## config.mk

```make
export PLATFORM = ihp-sg13g2
export DESIGN_NAME = cp0_ext
export DESIGN_NICKNAME = d
export VERILOG_FILES = /design/src/rtl/cp0_pkg.sv /design/src/rtl/cp0_timer.sv /design/src/rtl/cp0_ext.sv
export SDC_FILE = /design/constraint.sdc
export NUM_CORES = 1
export LEC_CHECK = 0
export BUFFER_PORTS_ARGS = -buffer_cell sg13g2_buf_2
export CAP_MARGIN = 10
export CORE_UTILIZATION = 40
export DETAILED_ROUTE_END_ITERATION = 7
export GPL_TIMING_DRIVEN = 1
export PLACE_DENSITY = 0.66
export SLEW_MARGIN = 30
export SYNTH_ARGS = -nofsm -noshare
export SYNTH_HDL_FRONTEND = slang
export SYNTH_SLANG_ARGS = --single-unit
export TNS_END_PERCENT = 100
```

## constraint.sdc

```tcl
create_clock -name Clock -period 1.2 [get_ports Clock]
set_input_delay 0.06 -clock Clock [delete_from_list [all_inputs] [get_ports Clock]]
set_output_delay 0.06 -clock Clock [all_outputs]
set_load 0.1 [all_outputs]
```

## src/rtl/cp0_pkg.sv

```systemverilog
// Shared CP0 definitions: register addresses, exception codes, field positions.
// Optional timer build switch: CP0_TIMER_EN.
package cp0_pkg;

  localparam logic [4:0] REG_COUNT   = 5'd9;
  localparam logic [4:0] REG_COMPARE = 5'd11;
  localparam logic [4:0] REG_SR      = 5'd12;
  localparam logic [4:0] REG_CAUSE   = 5'd13;
  localparam logic [4:0] REG_EPC     = 5'd14;
  localparam logic [4:0] REG_PRID    = 5'd15;

  localparam logic [4:0] EXC_INT  = 5'd0;
  localparam logic [4:0] EXC_ADEL = 5'd4;
  localparam logic [4:0] EXC_ADES = 5'd5;
  localparam logic [4:0] EXC_RI   = 5'd10;
  localparam logic [4:0] EXC_OV   = 5'd12;

  localparam int SR_IE        = 0;
  localparam int SR_EXL       = 1;
  localparam int IM_LO        = 10;
  localparam int IP_LO        = 10;
  localparam int CAUSE_EXC_LO = 2;
  localparam int CAUSE_BD     = 31;

  // A delay-slot victim restarts at the branch, one word earlier.
  function automatic logic [31:0] epc_of(input logic [31:0] pc, input logic bd);
    logic [31:0] aligned;
    aligned = pc & 32'hFFFF_FFFC;
    return bd ? aligned - 32'd4 : aligned;
  endfunction

endpackage

```

## src/rtl/cp0_timer.sv

```systemverilog
// Count/Compare timer: free-running Count, pending flag raised on Count hitting Compare.
// Only instantiated when CP0_TIMER_EN is defined.
module cp0_timer
  import cp0_pkg::*;
(
  input  logic        clk,
  input  logic        reset,
  input  logic        we,
  input  logic [4:0]  wa,
  input  logic [31:0] wd,
  output logic [31:0] count,
  output logic [31:0] compare,
  output logic        pend
);

  logic [31:0] count_inc;
  logic        load_count;
  logic        load_compare;

  assign count_inc    = count + 32'd1;
  assign load_count   = we && (wa == REG_COUNT);
  assign load_compare = we && (wa == REG_COMPARE);

  always_ff @(posedge clk) begin
    if (reset) begin
      count   <= 32'd0;
      compare <= 32'd0;
      pend    <= 1'b0;
    end else begin
      count <= load_count ? wd : count_inc;
      if (load_compare) begin
        compare <= wd;
      end
      // Software acknowledges the timer by rewriting Compare; that beats a same-cycle hit.
      if (load_compare) begin
        pend <= 1'b0;
      end else if (!load_count && (count_inc == compare)) begin
        pend <= 1'b1;
      end
    end
  end

endmodule

```

## src/rtl/cp0_ext.sv

```systemverilog
// Coprocessor 0: SR/Cause/EPC/PRId, exception entry/return, masked interrupt request.
// Build with CP0_TIMER_EN to add Count/Compare and a timer interrupt on IP[TIMER_LINE].
module cp0_ext
  import cp0_pkg::*;
#(
  parameter int          N_HWINT    = 6,
  parameter logic [31:0] PRID       = 32'h4255_4141,
  parameter int          TIMER_LINE = 5,
  parameter logic [31:0] EPC_RESET  = 32'h0000_0000
) (
  input  logic               Clock,
  input  logic               Reset,
  input  logic               WE,
  input  logic [4:0]         WA,
  input  logic [31:0]        WD,
  input  logic [4:0]         RA,
  output logic [31:0]        RD,
  input  logic               ExlSet,
  input  logic               ExlClr,
  input  logic [31:0]        PC,
  input  logic               BD,
  input  logic [4:0]         ExcCode,
  input  logic [N_HWINT-1:0] HWInt,
  output logic               IntReq,
  output logic [31:0]        EPC
);

  logic [N_HWINT-1:0] im;
  logic [N_HWINT-1:0] ip;
  logic [N_HWINT-1:0] hw_eff;
  logic               ie;
  logic               exl;
  logic               cause_bd;
  logic [4:0]         exc_code;
  logic [31:0]        epc_q;
  logic               sr_wr;
  logic               epc_wr;

  assign sr_wr  = WE && (WA == REG_SR);
  assign epc_wr = WE && (WA == REG_EPC);

`ifdef CP0_TIMER_EN
  logic [31:0] count;
  logic [31:0] compare;
  logic        timer_pend;

  cp0_timer u_timer (
    .clk     (Clock),
    .reset   (Reset),
    .we      (WE),
    .wa      (WA),
    .wd      (WD),
    .count   (count),
    .compare (compare),
    .pend    (timer_pend)
  );

  assign hw_eff = HWInt | (N_HWINT'(timer_pend) << TIMER_LINE);
`else
  assign hw_eff = HWInt;
`endif

  always_ff @(posedge Clock) begin
    if (Reset) begin
      im       <= '0;
      ip       <= '0;
      ie       <= 1'b0;
      exl      <= 1'b0;
      cause_bd <= 1'b0;
      exc_code <= 5'd0;
      epc_q    <= EPC_RESET;
    end else begin
      ip <= hw_eff;
      if (sr_wr) begin
        im  <= WD[IM_LO +: N_HWINT];
        ie  <= WD[SR_IE];
        exl <= WD[SR_EXL];
      end
      // Exception entry owns EXL/Cause/EPC this cycle; eret and mtc0 only act otherwise.
      if (ExlSet) begin
        exl      <= 1'b1;
        cause_bd <= BD;
        exc_code <= ExcCode;
        epc_q    <= epc_of(PC, BD);
      end else begin
        if (ExlClr) begin
          exl <= 1'b0;
        end
        if (epc_wr) begin
          epc_q <= WD;
        end
      end
    end
  end

  assign IntReq = (|(ip & im)) & ie & ~exl;
  assign EPC    = epc_q;

  always_comb begin
    RD = 32'd0;
    case (RA)
      REG_SR: begin
        RD[IM_LO +: N_HWINT] = im;
        RD[SR_EXL]           = exl;
        RD[SR_IE]            = ie;
      end
      REG_CAUSE: begin
        RD[CAUSE_BD]             = cause_bd;
        RD[IP_LO +: N_HWINT]     = ip;
        RD[CAUSE_EXC_LO +: 5]    = exc_code;
      end
      REG_EPC:     RD = epc_q;
      REG_PRID:    RD = PRID;
`ifdef CP0_TIMER_EN
      REG_COUNT:   RD = count;
      REG_COMPARE: RD = compare;
`endif
      default:     RD = 32'd0;
    endcase
  end

endmodule

```

==> out/summary.txt, run 1 <==
Pins Over Slew Limit = 0
endpoint type of the worst setup path = primary output
synthesis-to-finish area growth = 57.85%
average wire per standard cell = 25.75 um
cell chosen for the clock root = buf_4
share of synthesized area occupied by flip-flops and latches = 40.43%
TritonCTS clock tree = done
count of H-tree levels built during CTS = 3
pin count of the biggest net entering global routing = 9
remaining design rule violation count = 0
PwrDens = 405.2 nW/um^2
total core area = 15,100 um^2
share of the synthesized area in compound gates (AO/OA/AOI/OAI) = 14.19%
count of cell types in the netlist = 32
antenna viol nets, final = 0
Post-Syn Instances = 400
#FFs+latches synth = 52
Hold WS = 0.02201 ns
die boundary width = 160.5 um
antenna violations before repair = 0
shortest clock period the worst path allows after layout = 1.112 ns
wire length of the first global-routing pass = 25,910 um
port buffer count = 153
worst path arrival time = 1.05 ns
tap cells = 0
number of max-fanout violations in the final report = 0
routed via count divided by cell count = 5.384
capturing point of the worst reg2reg path = exc_code[3]
starting density of the core = 41.74%
GRT Total Usage = 8.896%
Final Hold Fails = 0
highest routing layer actually used = Metal4
Num Clock Sinks = 52
DIE AREA = 25,770 um^2
height of the die = 160.5 um
unrepaired setup endpoints after global routing = no
Leak Pwr = 415.6 nW
filler-free cell count of the finished design = 654
required time of the critical path = 1.14 ns
slew at the pin closest to its max-slew limit = 0.3037 ns
post-CTS setup-driven buffer insertion count = 0
wire length on Metal2 = 8739 um
number of warning messages in the yosys log = 1
outcome = finished, final reports clean
Mapped Area = 6301 um^2
period utilisation layout = 92.71%
type of the tightest min-delay check = primary input to flop
Worst Path Class, Setup = flop to primary output
Peak supply drop = 5.896 mV
Metal4 Routed Length = 345 um
vias in the first global route = 3,779
max-cap violation count = 0
First-pass DRT Iterations = 4
length in cells of the worst reg-to-reg path = 3
cells resized by post-CTS repair = 0
drt total wl = 16,840 um
average instance area after synthesis = 15.75 um^2
worst setup margin = 0.08753 ns
worst skew pair latency = 0.22 ns
worst hold stages = 3
post-synthesis share of cell area spent on xor and xnor gates = 5.068%
leading register cell type out of synthesis = dfrbpq_1
Worst Hold Endpoint = cause_bd
count of placed standard cells including taps = 620
crit-path max FO = 3
clock-pin slew on the worst setup and hold paths = 0.05 ns
DPL Wire Length = 14,210 um
Max Buffers Root-to-Sink = 2
Metal3 wire length = 7759 um
standard-cell row count = 32
startpoint of the worst hold path = BD
Peak Freq = 898.9 MHz
gp weighted congestion = 0.5929
largest family of logic cells by synthesized area = simple AND/OR/NAND/NOR gates
diode count = 0
fraction of final layout cells with drive strength greater than 1 = 33.03%
final net count = 740
fraction of synthesized area in multiplexers = 10.94%
count of boundary I/O pins = 156
number of setup violations in the final report = 0
remaining global-route overflow = 0
Worst R2R Setup Slack = 0.39 ns
number of clock buffers inserted by TritonCTS = 9
maximum clock skew at final layout = 0 ns
beginning of the worst register-to-register path = exc_code[3]
simple logic cell fraction of the synthesized area = 23.64%
total vias in the final route = 3,521
worst setup timing slack at the placement stage = 0.03134 ns
startpoint type of the worst setup path = flop
Slew headroom = 87.89%
Starting DRT DRC Count = 194
-- metrics by stage --
stage	cell area [um^2]	utilization [%]	power, mW	setup TNS, ns
after floorplan	6773	-	3.015	-0.2807
after global placement	9478	62.79	3.306	0
after detailed placement	9478	62.79	3.320	0
after CTS	9930	65.78	4.054	0
after global routing	9947	65.89	4.187	0
final	9947	65.89	4.030	0
-- worst max-delay path, cell delays in order, from the launching register on --
cell and delay, ns:
dfrbpq_1 0.21, nor2b_1 0.11, a21oi_1 0.05, a221oi_1 0.29
buf_16 0.17
-- layer usage --
| metal | vias up | GRT usage [%] |
|---|---|---|
| Metal3 | 69 | 14.38 |
| Metal5 | - | 0 |
| Metal4 | 0 | 0 |
| Metal2 | 1568 | 22.07 |
| Metal1 | 1884 | - |
-- registers in the layout (all words and copies together), names as in the netlist --
name,cells
im,6
exl,1
exc_code,5
ip,6
EPC,32
ie,1
cause_bd,1
-- power by group --
group / internal [mW] / switching [mW]
registers: 2.43 / 0.0452
clock network: 0.315 / 0.386
logic: 0.321 / 0.528
-- cell families after synthesis --
kind of cell              Yosys count
AOI/OAI and AO/OA                  95
muxes                              38
other                               1
DFF                                52
xor gates and xnor gates           22
and+or+nand+nor                   146
buffers and inverters              46
-- synthesized netlist by cell type (4+ instances only) --
| master | number | area share (%) |
|---|---|---|
| o21ai_1 | 30 | 4.3 |
| or2_1 | 6 | 0.86 |
| xnor2_1 | 20 | 4.6 |
| a21oi_1 | 51 | 7.3 |
| buf_1 | 21 | 2.4 |
| nand2b_1 | 16 | 2.3 |
| nor2b_1 | 15 | 2.2 |
| dfrbpq_1 | 52 | 40 |
| nor4_2 | 13 | 4.5 |
| buf_4 | 6 | 1.4 |
| and2_1 | 14 | 2.0 |
| mux2_1 | 38 | 11 |
| inv_1 | 16 | 1.4 |
| nor3_1 | 11 | 1.6 |
| nor2_1 | 26 | 3.0 |
| nand3_1 | 6 | 0.86 |
| a22oi_1 | 12 | 2.1 |
| nor4_1 | 4 | 0.69 |
| nand2_1 | 18 | 2.1 |
-- worst max path at each step --
| stage | slack [ns] | endpoint | from | cells past startpoint |
|---|---|---|---|---|
| CTS | 0.06 | RD[14] | im[4] | 4 |
| detailed placement | 0.03 | EPC[22] | BD | 8 |
| global placement | 0.04 | EPC[22] | BD | 8 |
| global route | 0.01 | RD[14] | im[4] | 4 |
| floorplan | -0.28 | RD[14] | EPC[14] | 2 |
| finish | 0.09 | RD[14] | im[4] | 4 |
-- layout make-up --
| type | instances | area [um^2] |
|---|---|---|
| Tie cell | 52 | 377.4 |
| Multi-Input combinational cell | 301 | 3493 |
| Timing Repair Buffer | 217 | 3266 |
| Clock buffer | 12 | 152.4 |
| Fill cell | 762 | 5149 |
| Inverter | 16 | 87.09 |
| Sequential cell | 52 | 2549 |
| Clock inverter | 4 | 21.77 |
-- cell usage in the layout, fill, tap and decap left out, drive strengths merged, types with 17 or more instances in the layout --
cell         Yosys  layout
buf             30     211
tiehi            1      52
dfrbpq          52      52
a21oi           51      51
mux2            38      38
o21ai           30      30
nor2            27      27
inv             16      20
xnor2           20      20
nand2           18      18
dlygate4sd3      0      18
nor4            17      17
-- what timing repair did --
item                       CTS  global route
setup endpoints to repair    0             0
hold endpoints to repair    19             1
hold buffers                17             1
Power figures use the tool's default switching activity.
==> run 2: changes to the inputs <==
- BUFFER_PORTS_ARGS: -buffer_cell sg13g2_buf_2 -> unset
- DONT_BUFFER_PORTS: unset -> 1
- PLACE_DENSITY: 0.66 -> 0.54
==> run 2 against run 1 <==
Effect of this change: the flow now finishes with violations (negative hold slack); critical path depth grew 3; clock power shrank 1%; worst hold slack got worse by 0.023 ns; flip-flop and latch count stayed put; clock-buffer cell count decreased by 3; sequential power about the same; total power fell by 2.7%; register-to-register slack lost 0.11 ns; first-iteration DRC count is 28% lower; design area down 11%; via count fell by 5.0%.
==> out/summary.txt, run 2 (same netlist as run 1, synthesis figures left out) <==
outcome = complete, but fails checks (was finished, final reports clean)
violations in the final reports = negative hold slack
total core area = 15,100 um^2 (unchanged)
Post-DP Area = 7760 um^2 (was 9478 um^2)
final net count = 683 (was 740)
cell-by-cell trace of the critical path = nand3_1 > or4_2 > buf_8 > mux2_1 > nor2_1 > dlygate4sd3_1 > nor3_1 (was nor2b_1 > a21oi_1 > a221oi_1 > buf_16)
number of setup violations in the final report = 0 (unchanged)
wire length of the first global-routing pass = 26,240 um (was 25,910 um)
antenna violations before repair = 0 (unchanged)
commonest cells after routing, fill and taps aside = buf_1, tiehi, dfrbpq_1, dlygate4sd3_1, a21oi_1 (was buf_2, tiehi, dfrbpq_1, a21oi_1, mux2_1)
First-pass DRT Iterations = 4 (unchanged)
fill cell count = 843 (was 762)
CP max stage cell = dlygate4sd3_1 (was a221oi_1)
GRT Total Usage = 9.099% (was 8.896%)
count of placed standard cells including taps = 514 (was 620)
drt total wl = 17,870 um (was 16,840 um)
Total Negative Setup Slacks = 0 ns (unchanged)
Hold WS = -0.001347 ns (was 0.02201 ns)
endpoint type of the worst setup path = flop (was primary output)
synthesis-to-finish area growth = 40.66% (was 57.85%)
Peak Freq = 878.9 MHz (was 898.9 MHz)
flip-flop count of the largest register, all copies and words added = 32 (unchanged)
slowest stage delay, CP = 0.37 ns (was 0.29 ns)
gp weighted congestion = 0.5851 (was 0.5929)
Worst Path Class, Setup = primary input to flop (was flop to primary output)
Pins Over Slew Limit = 0 (unchanged)
DIE AREA = 25,770 um^2 (unchanged)
vias in the first global route = 3,544 (was 3,779)
final core utilization = 58.71% (was 65.89%)
starting density of the core = 41.74% (unchanged)
tap cells = 0 (unchanged)
worst skew pair latency = 0.23 ns (was 0.22 ns)
number of clock buffers inserted by TritonCTS = 9 (unchanged)
max-cap violation count = 0 (unchanged)
required time of the critical path = 1.30 ns (was 1.14 ns)
fraction of final layout cells with drive strength greater than 1 = 15.15% (was 33.03%)
pin count of the biggest net entering global routing = 40 (was 9)
worst setup margin = 0.06216 ns (was 0.08753 ns)
routed via count divided by cell count = 5.633 (was 5.384)
filler-free cell count of the finished design = 594 (was 654)
crit-path max FO = 7 (was 3)
number of max-fanout violations in the final report = 0 (unchanged)
final instance area = 8863 um^2 (was 9947 um^2)
period utilisation layout = 94.82% (was 92.71%)
number of buffers and inverters on the critical path = 2 (was 1)
die boundary width = 160.5 um (unchanged)
Peak supply drop = 6.827 mV (was 5.896 mV)
kind of cell adding the most delay to the critical path = simple AND/OR/NAND/NOR gates (was compound AO/OA/AOI/OAI gates)
Final Hold Fails = 1 (was 0)
unrepaired setup endpoints after global routing = no (unchanged)
maximum clock skew at final layout = 0 ns (unchanged)
count of boundary I/O pins = 156 (unchanged)
shortest clock period the worst path allows after layout = 1.138 ns (was 1.112 ns)
PwrDens = 442.5 nW/um^2 (was 405.2 nW/um^2)
worst path arrival time = 1.24 ns (was 1.05 ns)
total design power = 3.922 mW (was 4.030 mW)
slew at the pin closest to its max-slew limit = 0.4408 ns (was 0.3037 ns)
Starting DRT DRC Count = 139 (was 194)
height of the die = 160.5 um (unchanged)
Leak Pwr = 449.1 nW (was 415.6 nW)
standard-cell row count = 32 (unchanged)
diode count = 0 (unchanged)
remaining design rule violation count = 0 (unchanged)
startpoint type of the worst setup path = primary input (was flop)
TritonCTS clock tree = done (unchanged)
worst setup timing slack at the placement stage = 0.08640 ns (was 0.03134 ns)
Num Clock Sinks = 52 (unchanged)
cell chosen for the clock root = buf_4 (unchanged)
clock-pin slew on the worst setup and hold paths = 0.05 ns (about the same)
antenna viol nets, final = 0 (unchanged)
count of H-tree levels built during CTS = 3 (unchanged)
type of the tightest min-delay check = primary input to flop (unchanged)
port buffer count = 0 (was 153)
remaining global-route overflow = 0 (unchanged)
Slew headroom = 82.42% (was 87.89%)
Max Buffers Root-to-Sink = 2 (unchanged)
total vias in the final route = 3,346 (was 3,521)
most common cell after layout, fill and taps aside = buf_1 (was buf_2)
DPL Wire Length = 12,630 um (was 14,210 um)
average wire per standard cell = 30.08 um (was 25.75 um)
run 2: cell count changes in the layout (fill, tap and decap cells not counted):
cell           change
or4_1              -1
buf_2            -123
or4_2              +1
buf_1             +34
buf_16            -32
buf_8             +32
buf_4              -4
dlygate4sd3_1     +33
run 2: worst paths after layout:
check | endpoint | startpoint | depth (start not counted) | slack [ns]
worst max-delay path | EPC[7] | WE | 7 | 0.06
worst min-delay path | EPC[14] | ExlSet | 2 | -0.001
worst max register to register | EPC[7] | EPC[7] | 4 | 0.28
worst min register to register | exc_code[0] | exc_code[0] | 2 | 0.32
run 2: cell type report:
cell class	instances	area, um^2	area share [%]
multi-input combinational	301	3495	39.43
clock buffer	9	130.6	1.474
clock inverter	4	21.77	0.2457
inverter	16	87.09	0.9826
tie	52	377.4	4.258
timing repair buffer	160	2203	24.85
sequential	52	2549	28.76
run 2: layer usage:
layer / wire (um) / GRT usage [%] / up-vias
Metal1: - / - / 1765
Metal2: 9415 / 22.54 / 1528
Metal3: 8115 / 14.73 / 53
Metal4: 335 / 0 / 0
Metal5: 0 / 0 / -
run 2: worst register-to-register path, stage delays in order (launching register included):
cell	delay, ns
dfrbpq_1	0.20
mux2_1	0.10
nor2_1	0.03
dlygate4sd3_1	0.37
nor3_1	0.09
run 2: power breakdown:
| group | total [mW] | internal (mW) | switching (mW) |
|---|---|---|---|
| clock network | 0.694 | 0.288 | 0.406 |
| logic | 0.754 | 0.268 | 0.486 |
| registers | 2.47 | 2.43 | 0.0412 |
run 2: repair_timing:
item                                    in CTS  in global routing
hold buffers                                50                  1
setup buffers                                0                  3
gates resized for setup                      0                  1
endpoints found under the setup margin       0                  2
hold endpoints to repair                    52                  1
==> run 3: changes to the inputs <==
--- a/constraint.sdc
+++ b/constraint.sdc
@@ -3,2 +3,2 @@
 set_output_delay 0.06 -clock Clock [all_outputs]
-set_load 0.1 [all_outputs]
+set_load 0.05 [all_outputs]
==> run 3 against run 2 <==
Effect of this change: the run still ends with negative hold slack unresolved; clock skew unchanged; clock power increased by 1%; via count decreased by 0.21%; maximum frequency decreased by 0.80%; setup slack got worse by 0.0091 ns; critical path depth unchanged; register-to-register slack got worse by 0.21 ns; non-clock buffer count decreased by 12; largest cell class unchanged; worst hold slack got worse by 0.030 ns; largest power group unchanged; first-iteration DRC count increased by 2.9%; highest routed layer unchanged; utilization decreased by 1.0 points; die area unchanged.
==> out/summary.txt, run 3 (same netlist as run 1, synthesis figures left out) <==
outcome = complete, but fails checks (unchanged)
violations in the final reports = negative hold slack (unchanged)
period utilisation layout = 95.58% (was 94.82%)
Slew headroom = 86.48% (was 82.42%)
capturing point of the worst reg2reg path = EPC[2] (was EPC[7])
count of placed standard cells including taps = 497 (was 514)
DPL Wire Length = 12,710 um (was 12,630 um)
antenna viol nets, final = 0 (unchanged)
die boundary width = 160.5 um (unchanged)
final net count = 671 (was 683)
Starting DRT DRC Count = 143 (was 139)
diode count = 0 (unchanged)
average wire per standard cell = 30.48 um (was 30.08 um)
most common cell after layout, fill and taps aside = dlygate4sd3_1 (was buf_1)
filler-free cell count of the finished design = 582 (was 594)
shortest clock period the worst path allows after layout = 1.147 ns (was 1.138 ns)
net switching power = 0.7885 mW (was 0.9333 mW)
internal power consumption = 2.991 mW (was 2.988 mW)
startpoint type of the worst setup path = primary input (unchanged)
clock-pin slew on the worst setup and hold paths = 0.05 ns (about the same)
pin count of the biggest net entering global routing = 39 (was 40)
kind of cell adding the most delay to the critical path = buffers and inverters (was simple AND/OR/NAND/NOR gates)
flip-flop count of the largest register, all copies and words added = 32 (unchanged)
Leak Pwr = 457.3 nW (was 449.1 nW)
port buffer count = 0 (unchanged)
CP max stage cell = dlygate4sd3_1 (unchanged)
GRT Total Usage = 9.087% (was 9.099%)
launching instance or port of the critical path = PC[9] (was WE)
First-pass DRT Iterations = 4 (unchanged)
antenna violations before repair = 0 (unchanged)
startpoint of the worst hold path = ExlSet (unchanged)
remaining global-route overflow = 0 (unchanged)
required time of the critical path = 1.32 ns (was 1.30 ns)
portion of total power attributed to sequential cells = 67.4% (was 63.1%)
maximum clock skew at final layout = 0 ns (unchanged)
gp weighted congestion = 0.5847 (was 0.5851)
worst setup timing slack at the placement stage = 0.08924 ns (was 0.08640 ns)
TritonCTS clock tree = done (unchanged)
number of max-fanout violations in the final report = 0 (unchanged)
crit-path max FO = 4 (was 7)
number of buffers and inverters on the critical path = 2 (unchanged)
vias in the first global route = 3,449 (was 3,544)
count of H-tree levels built during CTS = 3 (unchanged)
drt total wl = 17,740 um (was 17,870 um)
relative contribution of the clock network to total power = 18.6% (was 17.7%)
count of boundary I/O pins = 156 (unchanged)
number of clock buffers inserted by TritonCTS = 9 (unchanged)
logic depth of the worst setup path including buffers = 7 (unchanged)
Hold WS = -0.03181 ns (was -0.001347 ns)
power share of the combinational group = 14.0% (was 19.2%)
Max Buffers Root-to-Sink = 2 (unchanged)
standard-cell row count = 32 (unchanged)
synthesis-to-finish area growth = 38.18% (was 40.66%)
total design power = 3.780 mW (was 3.922 mW)
worst skew pair latency = 0.23 ns (about the same)
max-cap violation count = 0 (unchanged)
Num Clock Sinks = 52 (unchanged)
type of the tightest min-delay check = primary input to flop (unchanged)
Worst Path Class, Setup = primary input to flop (unchanged)
routed via count divided by cell count = 5.737 (was 5.633)
Final Hold Fails = 1 (unchanged)
worst path arrival time = 1.27 ns (was 1.24 ns)
starting density of the core = 41.74% (unchanged)
Peak Freq = 871.9 MHz (was 878.9 MHz)
height of the die = 160.5 um (unchanged)
tap cells = 0 (unchanged)
slew at the pin closest to its max-slew limit = 0.3391 ns (was 0.4408 ns)
number of setup violations in the final report = 0 (unchanged)
beginning of the worst register-to-register path = EPC[2] (was EPC[7])
total core area = 15,100 um^2 (unchanged)
end of the critical path = EPC[27] (was EPC[7])
fraction of final layout cells with drive strength greater than 1 = 12.54% (was 15.15%)
wire length of the first global-routing pass = 26,090 um (was 26,240 um)
worst setup margin = 0.05302 ns (was 0.06216 ns)
length in cells of the worst reg-to-reg path = 4 (unchanged)
Worst R2R Setup Slack = 0.07 ns (was 0.28 ns)
switch share = 20.86% (was 23.80%)
commonest cells after routing, fill and taps aside = dlygate4sd3_1, tiehi, a21oi_1, dfrbpq_1, buf_1 (was buf_1, tiehi, dfrbpq_1, dlygate4sd3_1, a21oi_1)
cell-by-cell trace of the critical path = nor4_2 > nand3_1 > buf_1 > nor3_2 > xnor2_1 > a21oi_1 > dlygate4sd3_1 (was nand3_1 > or4_2 > buf_8 > mux2_1 > nor2_1 > dlygate4sd3_1 > nor3_1)
endpoint type of the worst setup path = flop (unchanged)
Pins Over Slew Limit = 0 (unchanged)
DIE AREA = 25,770 um^2 (unchanged)
cell chosen for the clock root = buf_4 (unchanged)
final core utilization = 57.68% (was 58.71%)
Peak supply drop = 7.688 mV (was 6.827 mV)
remaining design rule violation count = 0 (unchanged)
total vias in the final route = 3,339 (was 3,346)
slowest stage delay, CP = 0.41 ns (was 0.37 ns)
PwrDens = 434.1 nW/um^2 (was 442.5 nW/um^2)
==> run 3: stage by stage <==
| step | TNS (ns) | area [um^2] |
|---|---|---|
| 5_1_grt | -0.002613 | 8707 |
| 4_1_cts | 0 | 8548 |
| 3_3_place_gp | 0 | 7481 |
| 2_1_floorplan | 0 | 6672 |
| 3_5_place_dp | 0 | 7481 |
| 6_report | 0 | 8707 |
==> run 3: timing repair <==
| item | in CTS | in global routing |
|---|---|---|
| hold buffers | 56 | 4 |
| endpoints found under the setup margin | 0 | 7 |
| setup buffers | 0 | 2 |
| endpoints found under the hold margin | 52 | 4 |
| resized for setup | 0 | 6 |
==> run 3: layout make-up <==
cell class / instances / area (um^2)
clock buffers: 9 / 130.6
clock inverters: 4 / 21.77
fillers: 851 / 6389
inverters: 16 / 87.09
multi-input cells: 301 / 3397
flip-flops and latches: 52 / 2551
tie cells: 52 / 377.4
repair buffers: 148 / 2143
==> run 3: power by group through the flow <==
stage	clock network, mW	logic (mW)	registers, mW
CTS	0.733	0.510	2.55
global placement	0	0.349	2.58
global route	0.787	0.575	2.55
floorplan	0	0.259	2.60
detailed placement	0	0.353	2.58
finish	0.704	0.528	2.55
==> run 3: worst min-delay path by stage <==
stage | endpoint | slack [ns] | cells past startpoint
global route | EPC[1] | 0.0004 | 2
global placement | EPC[5] | 0.14 | 1
finish | EPC[3] | -0.03 | 2
CTS | EPC[18] | 0.002 | 3
detailed placement | exc_code[3] | 0.14 | 1
floorplan | ip[0] | 0.15 | 1
==> run 3: metal layers <==
layer   wire length [um]  vias up  GRT usage, %
Metal2              9627     1547         22.47
Metal3              7864       47         14.75
Metal4               246        0             0
Metal1                 -     1745             -
Metal5                 0        -             0
